<file path="config.mk">
export PLATFORM = ihp-sg13g2
export DESIGN_NAME = alu_sequencer
export DESIGN_NICKNAME = d
export VERILOG_FILES = /design/src/rtl/alu_pkg.sv /design/src/rtl/alu_seq_skid.sv /design/src/rtl/alu_sequencer.sv
export SDC_FILE = /design/constraint.sdc
export NUM_CORES = 1
export LEC_CHECK = 0
export ABC_CLOCK_PERIOD_IN_PS = 1500
export BUFFER_PORTS_ARGS = -buffer_cell sg13g2_buf_2
export CAP_MARGIN = 20
export CORE_ASPECT_RATIO = 0.6
export CORE_MARGIN = 20
export CORE_UTILIZATION = 40
export DETAILED_ROUTE_END_ITERATION = 10
export GPL_TIMING_DRIVEN = 0
export PLACE_DENSITY = 0.64
export SLEW_MARGIN = 20
export SYNTH_ARGS = -nofsm -noshare
export SYNTH_HDL_FRONTEND = slang
export SYNTH_SLANG_ARGS = --single-unit
</file>
<file path="constraint.sdc">
create_clock -name clk -period 1.5 [get_ports clk]
set_input_delay 0.075 -clock clk [delete_from_list [all_inputs] [get_ports clk]]
set_output_delay 0.075 -clock clk [all_outputs]
set_load 0.005 [all_outputs]
</file>
<file path="src/rtl/alu_pkg.sv">
// Shared decode types for the bit-serial ALU and its sequencer state encoding.
// OP_BITS may be predefined on the command line; it defaults to 6.
`ifndef OP_BITS
`define OP_BITS 6
`endif

package alu_pkg;

  localparam int unsigned AluOpBits = `OP_BITS;
  localparam int unsigned AluLog2Nr = 4;

  typedef struct packed {
    logic [AluOpBits-1:0] operation;
    logic [AluLog2Nr-1:0] reg1;
    logic [AluLog2Nr-1:0] reg2;
    logic                 pair_op;
    logic                 pair_op2;
    logic                 sext2;
    logic                 external_arg1;
    logic                 external_arg2;
    logic                 update_reg1;
    logic                 reverse_args;
    logic                 update_carry_flags;
    logic                 update_other_flags;
    logic                 needs_in;
    logic                 needs_out;
  } alu_op_t;

  typedef enum logic [0:0] {
    SEQ_IDLE = 1'b0,
    SEQ_RUN  = 1'b1
  } seq_state_t;

endpackage

</file>
<file path="src/rtl/alu_seq_skid.sv">
// One-entry skid buffer holding a decoded op and its tag while the current op runs.
module alu_seq_skid
  import alu_pkg::*;
#(
  parameter int unsigned TagBits = 3
) (
  input  logic               clk_i,
  input  logic               reset_i,
  input  logic               push_i,
  input  logic               pop_i,
  input  alu_op_t            op_i,
  input  logic [TagBits-1:0] tag_i,
  output logic               full_o,
  output alu_op_t            op_o,
  output logic [TagBits-1:0] tag_o
);

  logic               full_q, full_d;
  alu_op_t            op_q, op_d;
  logic [TagBits-1:0] tag_q, tag_d;

  always_comb begin
    full_d = full_q;
    op_d   = op_q;
    tag_d  = tag_q;
    // Push is only offered while empty, so pop and push never collide.
    if (pop_i) begin
      full_d = 1'b0;
    end
    if (push_i) begin
      full_d = 1'b1;
      op_d   = op_i;
      tag_d  = tag_i;
    end
  end

  always_ff @(posedge clk_i) begin
    if (reset_i) begin
      full_q <= 1'b0;
      op_q   <= '0;
      tag_q  <= '0;
    end else begin
      full_q <= full_d;
      op_q   <= op_d;
      tag_q  <= tag_d;
    end
  end

  assign full_o = full_q;
  assign op_o   = op_q;
  assign tag_o  = tag_q;

endmodule

</file>
<file path="src/rtl/alu_sequencer.sv">
// Sequences one decoded op at a time through the bit-serial ALU, stalling on serial I/O.
// Define ALU_SEQ_SKID_EN to add a one-entry skid buffer for zero-bubble back-to-back ops.
`ifndef OP_BITS
`define OP_BITS 6
`endif

module alu_sequencer
  import alu_pkg::*;
#(
  parameter int unsigned LOG2_NR  = 4,
  parameter int unsigned REG_BITS = 8,
  parameter int unsigned NSHIFT   = 2,
  parameter int unsigned OP_BITS  = `OP_BITS,
  parameter int unsigned TAG_BITS = 3
) (
  input  logic                clk,
  input  logic                reset,
  input  logic                req_valid,
  output logic                req_ready,
  input  alu_op_t             req_op,
  input  logic [TAG_BITS-1:0] req_tag,
  input  logic                in_valid,
  input  logic                out_ready,
  output alu_op_t             alu_ctrl,
  output logic                alu_advance,
  output logic                alu_regfile_en,
  input  logic                alu_op_done,
  output logic                done_valid,
  output logic [TAG_BITS-1:0] done_tag,
  output logic                busy
);

  localparam int unsigned StepsSingle = REG_BITS / NSHIFT;
  localparam int unsigned StepsPair   = 2 * StepsSingle;
  localparam int unsigned CntW        = $clog2(StepsPair + 1);
  localparam logic [CntW-1:0] LastSingle = CntW'(StepsSingle - 1);
  localparam logic [CntW-1:0] LastPair   = CntW'(StepsPair - 1);

  seq_state_t          state_q, state_d;
  alu_op_t             cur_op_q, cur_op_d;
  logic [TAG_BITS-1:0] cur_tag_q, cur_tag_d;
  logic                done_valid_q, done_valid_d;
  logic [TAG_BITS-1:0] done_tag_q, done_tag_d;
  logic [CntW-1:0]     step_cnt_q, step_cnt_d;

  logic                step;
  logic                last_step;
  logic                accept;
  logic                skid_full;
  alu_op_t             skid_op;
  logic [TAG_BITS-1:0] skid_tag;

  assign accept = req_valid && req_ready;

`ifdef ALU_SEQ_SKID_EN
  logic skid_push;
  logic skid_pop;

  // While running, a request lands in the skid unless it can be loaded on this last step.
  assign skid_push = accept && (state_q == SEQ_RUN) && !last_step;
  assign skid_pop  = last_step && skid_full;
  assign req_ready = !skid_full;

  alu_seq_skid #(
    .TagBits(TAG_BITS)
  ) u_skid (
    .clk_i  (clk),
    .reset_i(reset),
    .push_i (skid_push),
    .pop_i  (skid_pop),
    .op_i   (req_op),
    .tag_i  (req_tag),
    .full_o (skid_full),
    .op_o   (skid_op),
    .tag_o  (skid_tag)
  );
`else
  assign skid_full = 1'b0;
  assign skid_op   = '0;
  assign skid_tag  = '0;
  assign req_ready = (state_q == SEQ_IDLE);
`endif

  // State register.
  always_ff @(posedge clk) begin
    if (reset) begin
      state_q      <= SEQ_IDLE;
      cur_op_q     <= '0;
      cur_tag_q    <= '0;
      done_valid_q <= 1'b0;
      done_tag_q   <= '0;
      step_cnt_q   <= '0;
    end else begin
      state_q      <= state_d;
      cur_op_q     <= cur_op_d;
      cur_tag_q    <= cur_tag_d;
      done_valid_q <= done_valid_d;
      done_tag_q   <= done_tag_d;
      step_cnt_q   <= step_cnt_d;
    end
  end

  // Next-state logic.
  always_comb begin
    state_d   = state_q;
    cur_op_d  = cur_op_q;
    cur_tag_d = cur_tag_q;
    case (state_q)
      SEQ_IDLE: begin
        if (accept) begin
          state_d   = SEQ_RUN;
          cur_op_d  = req_op;
          cur_tag_d = req_tag;
        end
      end
      SEQ_RUN: begin
        if (last_step) begin
          if (skid_full) begin
            cur_op_d  = skid_op;
            cur_tag_d = skid_tag;
          end else if (accept) begin
            cur_op_d  = req_op;
            cur_tag_d = req_tag;
          end else begin
            state_d = SEQ_IDLE;
          end
        end
      end
      default: state_d = SEQ_IDLE;
    endcase
  end

  // Step enable, completion and outputs.
  always_comb begin
    step = (state_q == SEQ_RUN) &&
           (!cur_op_q.needs_in || in_valid) &&
           (!cur_op_q.needs_out || out_ready);
    last_step    = step && alu_op_done;
    done_valid_d = last_step;
    done_tag_d   = last_step ? cur_tag_q : done_tag_q;

    // Tracks steps of the running op so the ALU's op_done can be cross-checked.
    step_cnt_d = step_cnt_q;
    if (last_step || (state_q == SEQ_IDLE)) begin
      step_cnt_d = '0;
    end else if (step) begin
      step_cnt_d = step_cnt_q + 1'b1;
    end

    alu_ctrl       = cur_op_q;
    alu_advance    = step;
    alu_regfile_en = step;
    done_valid     = done_valid_q;
    done_tag       = done_tag_q;
    busy           = (state_q == SEQ_RUN) || skid_full;
  end

  assert property (@(posedge clk) disable iff (reset)
    last_step |-> (step_cnt_q == (cur_op_q.pair_op ? LastPair : LastSingle)));

  assert property (@(posedge clk)
    ($bits(cur_op_q.reg1) == LOG2_NR) && ($bits(cur_op_q.operation) == OP_BITS));

endmodule

</file>
<file path="ihp-sg13g2_excerpts/config.mk">
# Some lines of ihp-sg13g2/config.mk
# The design's config.mk overrides what is set with ?=.
export DONT_USE_CELLS += \
sg13g2_lgcp_1 \
sg13g2_sighold \
sg13g2_slgcp_1 \
sg13g2_dfrbp_2
export MIN_ROUTING_LAYER    ?= Metal2
export MAX_ROUTING_LAYER    ?= Metal5
</file>
<file path="ihp-sg13g2_excerpts/tech.lef">
# Some lines of ihp-sg13g2/lef/sg13g2_tech.lef
LAYER Metal1
  TYPE ROUTING ;
  DIRECTION HORIZONTAL ;
  PITCH 0.42 ;
  WIDTH 0.16 ;
END Metal1
LAYER Metal2
  TYPE ROUTING ;
  DIRECTION VERTICAL ;
  PITCH 0.48 ;
  WIDTH 0.20 ;
END Metal2
LAYER Metal3
  TYPE ROUTING ;
  DIRECTION HORIZONTAL ;
  PITCH 0.42 ;
  WIDTH 0.20 ;
END Metal3
LAYER Metal4
  TYPE ROUTING ;
  DIRECTION VERTICAL ;
  PITCH 0.48 ;
  WIDTH 0.20 ;
END Metal4
LAYER Metal5
  TYPE ROUTING ;
  DIRECTION HORIZONTAL ;
  PITCH 0.42 ;
  WIDTH 0.20 ;
END Metal5
# Some lines of ihp-sg13g2/lef/sg13g2_stdcell.lef
SITE CoreSite
  CLASS CORE ;
  SIZE 0.48 BY 3.78 ;
END CoreSite
</file>
<file path="ihp-sg13g2_excerpts/setRC.tcl">
# Some lines of ihp-sg13g2/setRC.tcl
# Resistance in kohm and capacitance in pF, per um of wire. Final timing uses extracted values instead.
set_layer_rc -layer Metal2 -resistance 2.53519E-03 -capacitance 1.69121E-04
set_layer_rc -layer Metal3 -resistance 1.54329E-03 -capacitance 1.82832E-04
set_layer_rc -layer Metal4 -resistance 6.31424E-04 -capacitance 1.66454E-04
set_layer_rc -layer Metal5 -resistance 6.84051E-04 -capacitance 8.57431E-05
set_wire_rc -signal -resistance 2.07259E-03 -capacitance 1.73072E-04
set_wire_rc -clock -resistance 2.48603E-03 -capacitance 1.44812E-04
</file>
<file path="ihp-sg13g2_excerpts/cells.lib">
/* An excerpt, not the whole library; the values are those that the flow read. Cells: for some kinds
   of gate, the type with the most instances after synthesis. It also covers part of the worst setup
   path after synthesis. Some of that path's arcs have their delay table, with only the index points
   near the path's slews and loads. Of an arc's conditions, only those that set its delay on the
   path are kept. Everything else is left out. */
/* ihp-sg13g2/lib/sg13g2_stdcell_typ_1p20V_25C.lib */
library (sg13g2_stdcell_typ_1p20V_25C) {
  delay_model : table_lookup;
  capacitive_load_unit (1,pf);
  leakage_power_unit : "1pW";
  time_unit : "1ns";
  voltage_unit : "1V";
  nom_temperature : 25;
  nom_voltage : 1.2;
  operating_conditions (sg13g2_stdcell_typ_1p20V_25C) {
    process : 1;
    temperature : 25;
    voltage : 1.2;
  }
  lu_table_template (TIMING_DELAY_7x7ds1) {
    variable_1 : input_net_transition;
    variable_2 : total_output_net_capacitance;
  }
  cell (sg13g2_a21oi_1) {
    area : 9.072;
    cell_leakage_power : 114.477;
    pin (Y) {
      direction : "output";
      function : "!((A1*A2)+B1)";
      max_capacitance : 0.3;
    }
    pin (A1) {
      direction : "input";
      capacitance : 0.00301392;
      rise_capacitance : 0.00298592;
      fall_capacitance : 0.00304192;
    }
    pin (A2) {
      direction : "input";
      capacitance : 0.00304949;
      rise_capacitance : 0.00309582;
      fall_capacitance : 0.00300316;
    }
    pin (B1) {
      direction : "input";
      capacitance : 0.00287829;
      rise_capacitance : 0.0029488;
      fall_capacitance : 0.00280779;
    }
  }
  cell (sg13g2_dfrbpq_1) {
    area : 48.9888;
    cell_leakage_power : 510.516;
    pin (Q) {
      direction : "output";
      function : "IQ";
      max_capacitance : 0.3;
      timing () {
        related_pin : "CLK";
        timing_sense : non_unate;
        timing_type : rising_edge;
        cell_rise (TIMING_DELAY_7x7ds1) {
          index_1 ("0.0186, 0.0966");
          index_2 ("0.001, 0.0234, 0.039");
          values ( \
            "0.156312, 0.221556, 0.264872", \
            "0.193883, 0.259702, 0.303134" \
          );
        }
      }
    }
    pin (CLK) {
      direction : "input";
      capacitance : 0.00276968;
      rise_capacitance : 0.00296935;
      fall_capacitance : 0.00253673;
    }
    pin (D) {
      direction : "input";
      capacitance : 0.00141962;
      rise_capacitance : 0.00140953;
      fall_capacitance : 0.00142972;
    }
    pin (RESET_B) {
      direction : "input";
      capacitance : 0.00508666;
      rise_capacitance : 0.00509659;
      fall_capacitance : 0.00507838;
    }
    ff (IQ,IQN) {
      clear : "RESET_B'";
      clocked_on : "CLK";
      next_state : "D";
    }
  }
  cell (sg13g2_mux2_1) {
    area : 18.144;
    pin (X) {
      direction : "output";
      function : "(!S*A0)+(S*A1)";
      max_capacitance : 0.3;
      timing () {
        related_pin : "S";
        timing_sense : negative_unate;
        timing_type : combinational;
        when : "(A0 * !A1)";
        cell_fall (TIMING_DELAY_7x7ds1) {
          index_1 ("0.0966, 0.174");
          index_2 ("0.001, 0.0234, 0.039");
          values ( \
            "0.171992, 0.237997, 0.274246", \
            "0.193266, 0.259153, 0.295551" \
          );
        }
      }
    }
    pin (A0) {
      direction : "input";
      capacitance : 0.00278055;
      rise_capacitance : 0.00282301;
      fall_capacitance : 0.00273808;
    }
    pin (A1) {
      direction : "input";
      capacitance : 0.00288461;
      rise_capacitance : 0.0029269;
      fall_capacitance : 0.00284232;
    }
    pin (S) {
      direction : "input";
      capacitance : 0.00505031;
      rise_capacitance : 0.00509659;
      fall_capacitance : 0.00500403;
    }
  }
  cell (sg13g2_nand2_1) {
    area : 7.2576;
    cell_leakage_power : 81.2456;
    pin (Y) {
      direction : "output";
      function : "!(A*B)";
      max_capacitance : 0.3;
    }
    pin (A) {
      direction : "input";
      capacitance : 0.00288593;
      rise_capacitance : 0.00292764;
      fall_capacitance : 0.00284422;
    }
    pin (B) {
      direction : "input";
      capacitance : 0.00297812;
      rise_capacitance : 0.00309603;
      fall_capacitance : 0.0028602;
    }
  }
  cell (sg13g2_nand2_2) {
    area : 10.8864;
    pin (Y) {
      direction : "output";
      function : "!(A*B)";
      max_capacitance : 0.6;
      timing () {
        related_pin : "A";
        timing_sense : negative_unate;
        timing_type : combinational;
        cell_fall (TIMING_DELAY_7x7ds1) {
          index_1 ("0.0966, 0.174");
          index_2 ("0.001, 0.0468");
          values ( \
            "0.0486642, 0.169885", \
            "0.0604594, 0.205843" \
          );
        }
      }
    }
    pin (A) {
      direction : "input";
      capacitance : 0.00559162;
      rise_capacitance : 0.00568422;
      fall_capacitance : 0.00549903;
    }
    pin (B) {
      direction : "input";
      capacitance : 0.00571313;
      rise_capacitance : 0.00595231;
      fall_capacitance : 0.00547395;
    }
  }
  cell (sg13g2_nor2b_1) {
    area : 9.072;
    cell_leakage_power : 130.258;
    pin (Y) {
      direction : "output";
      function : "!(A+!B_N)";
      max_capacitance : 0.3;
    }
    pin (A) {
      direction : "input";
      capacitance : 0.00292348;
      rise_capacitance : 0.00299738;
      fall_capacitance : 0.00284958;
    }
    pin (B_N) {
      direction : "input";
      capacitance : 0.00226593;
      rise_capacitance : 0.00229613;
      fall_capacitance : 0.00223574;
    }
  }
  cell (sg13g2_nor3_2) {
    area : 16.3296;
    pin (Y) {
      direction : "output";
      function : "!(A+B+C)";
      max_capacitance : 0.6;
      timing () {
        related_pin : "C";
        timing_sense : negative_unate;
        timing_type : combinational;
        cell_rise (TIMING_DELAY_7x7ds1) {
          index_1 ("0.0186, 0.0966, 0.174");
          index_2 ("0.001, 0.0468");
          values ( \
            "0.0462979, 0.253526", \
            "0.0695274, 0.282839", \
            "0.0837911, 0.313448" \
          );
        }
      }
    }
    pin (A) {
      direction : "input";
      capacitance : 0.00575969;
      rise_capacitance : 0.00569391;
      fall_capacitance : 0.00582547;
    }
    pin (B) {
      direction : "input";
      capacitance : 0.0057518;
      rise_capacitance : 0.00575015;
      fall_capacitance : 0.00575344;
    }
    pin (C) {
      direction : "input";
      capacitance : 0.00557185;
      rise_capacitance : 0.00574315;
      fall_capacitance : 0.00540054;
    }
  }
}
</file>
# ---- Yosys cells after proc, flatten, opt, wreduce, memory -nomap -nowiden
# Cells that the tools add are included.
dict set report totals {
  inputBits 34
  wordCells 37
  regBits 33
}
dict set report op_classes {
  n_eq_ne 1
  bitwise_logic 1
  mux 9
  reduce_logical 8
}
# operator n
set ops {}
lappend ops {{25-bit 2-to-1 mux} 2}
lappend ops {{25-bit case mux with 2 select lines} 1}
lappend ops {{3-bit 2-to-1 mux} 2}
lappend ops {{3-bit case mux with 2 select lines} 1}
lappend ops {{1-bit logical AND} 4}
lappend ops {{1-bit logical NOT} 2}
lappend ops {{1-bit logical OR} 2}
lappend ops {{1-bit 2-to-1 mux} 2}
lappend ops {{2-bit by 1-bit != test with 1-bit output, second input constant} 1}
lappend ops {{1-bit case mux with 2 select lines} 1}
lappend ops {{1-bit inverter} 1}

# ---- Longest topological paths before layout
dict set report depth {
  word_depth 7
  ltp_mapped 5
  mapped_depth_nobuf 3
}

# ---- Worst setup path before layout
# Ideal clock, no wire load.
dict set report synth_timing {
  path_kind {register to register}
  startpoint {reg state_q}
  endpoint {reg done_tag_q[0] (netlist: done_tag[0])}
  setup_time_ns 0.122
  slack_ns 0.764
  arrival_ns 0.614
  n_path_buf 0
  t_required_ns 1.378
  path_stages_with_launch 4
  cell_sequence {dfrbpq_1 > nand2_2 > nor3_2 > mux2_1}
}
dict set report synth_via {
  elab_chain_cells 3
}
# item line_no
set synth_lines {}
lappend synth_lines {{start: declaration} alu_sequencer.sv:39} ;# seq_state_t state_q, state_d;
lappend synth_lines {{start signal: assignment} alu_sequencer.sv:94} ;# state_q <= state_d;
lappend synth_lines {{1-bit logical AND} alu_sequencer.sv:135} ;# step = (state_q == SEQ_RUN) &&
lappend synth_lines {{1-bit logical AND} alu_sequencer.sv:136} ;# (!cur_op_q.needs_in || in_valid) &&
lappend synth_lines {{1-bit logical AND} alu_sequencer.sv:138} ;# last_step = step && alu_op_done;
lappend synth_lines {{end signal: assignment} alu_sequencer.sv:98} ;# done_tag_q <= done_tag_d;
lappend synth_lines {{end: declaration} alu_sequencer.sv:43} ;# logic [TAG_BITS-1:0] done_tag_q, done_tag_d;
# Every way passes these cells.
# A chain may end at the register's enable or synchronous reset.

# ---- Worst setup path in the final report
dict set report layout_timing {
  startpoint {reg state_q}
  endpoint {reg cur_op_q, in the netlist alu_ctrl[1]}
}
dict set report layout_via {
  elab_chain_cells 5
}
# item line_no
set layout_lines {}
lappend layout_lines {{1-bit inverter} --}
lappend layout_lines {{1-bit logical AND} alu_sequencer.sv:53} ;# assign accept = req_valid && req_ready;
lappend layout_lines {{25-bit 2-to-1 mux (2 in series)} --}
lappend layout_lines {{25-bit case mux with 2 select lines} alu_sequencer.sv:108} ;# case (state_q)
lappend layout_lines {{end signal: assignment} alu_sequencer.sv:95} ;# cur_op_q <= cur_op_d;
lappend layout_lines {{end: declaration} alu_sequencer.sv:40} ;# alu_op_t cur_op_q, cur_op_d;
# Several ways; a longest one is shown, not always the timed one. The select of a mux whose other input is x is not followed.

# ---- The excerpt's cells in the synthesized netlist
# cell_type n area_um2
set synth_cells_by_type {}
lappend synth_cells_by_type {nand2_1 56 406.4}
lappend synth_cells_by_type {dfrbpq_1 33 1616.6}
lappend synth_cells_by_type {a21oi_1 28 254.0}
lappend synth_cells_by_type {nor2b_1 7 63.5}
lappend synth_cells_by_type {mux2_1 3 54.4}
lappend synth_cells_by_type {nor3_2 1 16.3}
lappend synth_cells_by_type {nand2_2 1 10.9}
lappend synth_cells_by_type {{types not in the excerpt (9)} 20 264.9}
lappend synth_cells_by_type {total 149 2687.1}

# ---- Worst setup path after synthesis, arc by arc
# Ideal clock, no wire load.
dict set report synth_launch {
  path_kind {register to register}
  launch_clock_arrival_ns 0.0000
}
# cell_type pins edge_in_out input_slew_ns fanout load_cap_pF cell_delay_ns
set synth_path_arcs {}
lappend synth_path_arcs {dfrbpq_1 {CLK to Q} {rise to rise} 0.0000 6 0.0247 0.2161}
lappend synth_path_arcs {nand2_2 {A to Y} {rise to fall} 0.1084 1 0.0054 0.0625}
lappend synth_path_arcs {nor3_2 {C to Y} {fall to rise} 0.0447 5 0.0206 0.1436}
lappend synth_path_arcs {mux2_1 {S to X} {rise to fall} 0.1649 1 0.0014 0.1920}
dict set report synth_capture {
  arrival_ns 0.6142
  t_required_ns 1.3783
  slack_ns 0.7641
}

==> out/results.ini <==
[power_and_ir_drop]
peakVddDrop_v = 0.00542
power.leakage_nw = 182
power.density_nw_per_um2 = 506

[sta]
finalHoldViolCount = 0
max_freq_mhz = 796
setup_viol = 0
fin_setup_tns_ps = 0
tightest_slew_ps = 221
period_minus_slack_ps = 1260
holdWs_ps = 14.8
slew_violations = 0
setup_slack_ps = 243
skew_ps = 4.14
fin_crit_sh = 0.838
rsz0062_at_grt = false
slew_headroom = 0.912
drv_fanout = 0

[logic_synthesis]
ys_seq_elements = 33
synth_area_leaders = dfrbpq_1, nand2_1, a21oi_1
syn-cell-area_um2 = 2690
synth-seq-area-share = 0.602
synth_top_cell_area_share = 0.602
yosys.area.top_type = dfrbpq_1
syn_area_per_cell_um2 = 18.0
synth_cell_type_count = 16
syn_inst = 149
yosysWarningCount = 1

[drt]
viasPerCell = 4.53
via_count = 1232
drc = 0
wl_mm = 5.82
drt_iter0_markers = 28
wl_per_cell_um = 21.4
ant_nets = 0
firstDrtPassIters = 3

[critical_path]
path_class = reg -> reg
reg2regPathDepth = 7
startpoint = state_q
end_kind = flip-flop
path_delay_family = buffers and inverters
critical-path-max-stage-delay_ps = 250
cp_max_fo = 8
rr_endpoint = alu_ctrl[1]
arrival_ps = 1350
path_depth = 7
worstSetupStartpointType = flip-flop
worstPathCellList = nand2b_1 -> buf_8 -> buf_1 -> buf_8 -> buf_1 -> nand2_1 -> a21oi_1
r2r_start = state_q
path_buf_inv = 4
reg2reg_slack_ps = 240
crit_path_end = alu_ctrl[1]
worstPathRequired_ps = 1590
cpMaxStageDelayCell = dfrbpq_1

[die]
core_um2 = 6390
row_count = 16
boundaryPins = 67
die_area_um2 = 15100
nWellTaps = 0
die_y_um = 103
start_util = 0.421
die-width_um = 146

[worst_hold_path]
min_from = req_op[11]
worstHoldPathType = in -> reg

[grt]
grt_pass1_wl_mm = 9.21
antenna_found_initial = 0
first_global_vias = 1411
grt_remaining_overflow = 0
grt_start_max_net_pins = 9
grt_use_total = 0.0567

[cts]
clock_path_buffers = 2
cts_resized = 0
path_clk_slew_ps = 40
clkLatencyLatePin_ps = 220
cts_tree = done
cts.sinks = 33
postCtsHoldBufs = 0
ctsRootBufferMaster = buf_4
cts_setup_buffers = 0
htree_levels = 3
cts_made_buffers = 9

[place]
post-place-ws_ps = 239
dpl.hpwl_mm = 4.84
globalplace.congestion = 0.528
port-buffer-count = 65

[layout]
area_growth_pct = 39.6
nets = 301
drive_gt1_frac = 0.316
final_util = 0.587
final_cell_mix = buf_2, nand2_1, dfrbpq_1, tiehi, a21oi_1
diodes = 0
mostFrequentLayoutCell = buf_2

[outcome]
run_status = complete, no violations

[run]
maxCapViolations = 0

[Yosys cell counts, drive strengths merged]
cell type / instances
a21oi: 28
buf: 11
dfrbpq: 33
inv: 1
mux2: 3
nand2: 57
nand2b: 1
nor2: 1
nor2b: 10
nor3: 3
tiehi: 1
[logic make-up (layout without fill, tap and decap cells)]
kind of cell    after synthesis  after routing  share of synthesized area
simple gates                 72             72                      0.212
flops                        33             33                      0.602
compound gates               28             28                     0.0945
buf+inv                      12            103                     0.0689
mux                           3              3                     0.0203
other cells                   1             33                    0.00270
[report_power, final]
part	total [mW]	switching, mW	internal (mW)
registers	1.26	0.0156	1.25
logic	0.188	0.0878	0.0998
clock network	0.449	0.215	0.233
[registers in the layout, indices dropped and copies added (netlist names)]
name	flops
alu_ctrl	25
cur_tag_q	3
done_tag	3
done_valid	1
state_q	1
[worst reg2reg max path: stages (launching register included)]
cell and delay (ps):
dfrbpq_1 250, nand2b_1 120, buf_8 80, buf_1 200, buf_8 130, buf_1 170, nand2_1 90, a21oi_1 80
[metal layers]
| layer | vias up | track usage | wire [um] |
|---|---|---|---|
| Metal5 | - | 0 | 0 |
| Metal4 | 0 | 0 | 8 |
| Metal3 | 2 | 0.0945 | 2720 |
| Metal2 | 514 | 0.138 | 3090 |
| Metal1 | 716 | - | - |
[area by class of cell]
| class | count | area [um^2] |
|---|---|---|
| tie cells | 33 | 240 |
| repair buffers | 75 | 662 |
| inverters | 1 | 5.44 |
| clock inverters | 7 | 38.1 |
| clock buffers | 9 | 131 |
| fillers | 370 | 2640 |
| flip-flops and latches | 33 | 1620 |
| plain buffers | 11 | 180 |
| multi-input cells | 103 | 878 |
[how the worst min path moves through the flow]
stage | endpoint | slack (ps) | depth (start not counted)
2_1_floorplan | alu_ctrl[0] | 180 | 2
3_3_place_gp | alu_ctrl[20] | 250 | 3
3_5_place_dp | alu_ctrl[11] | 250 | 3
4_1_cts | alu_ctrl[11] | 2 | 3
5_1_grt | alu_ctrl[11] | 4 | 3
6_report | alu_ctrl[11] | 10 | 3
[stage by stage]
stage	area, um^2	power [mW]	instances
after CTS	3750	1.92	272
after detailed placement	3580	1.47	256
after global routing	3750	1.98	272
after floorplan	2920	1.37	181
final	3750	1.90	272
after global placement	3510	1.46	246
No activity file was read; power rests on OpenSTA's default activity.
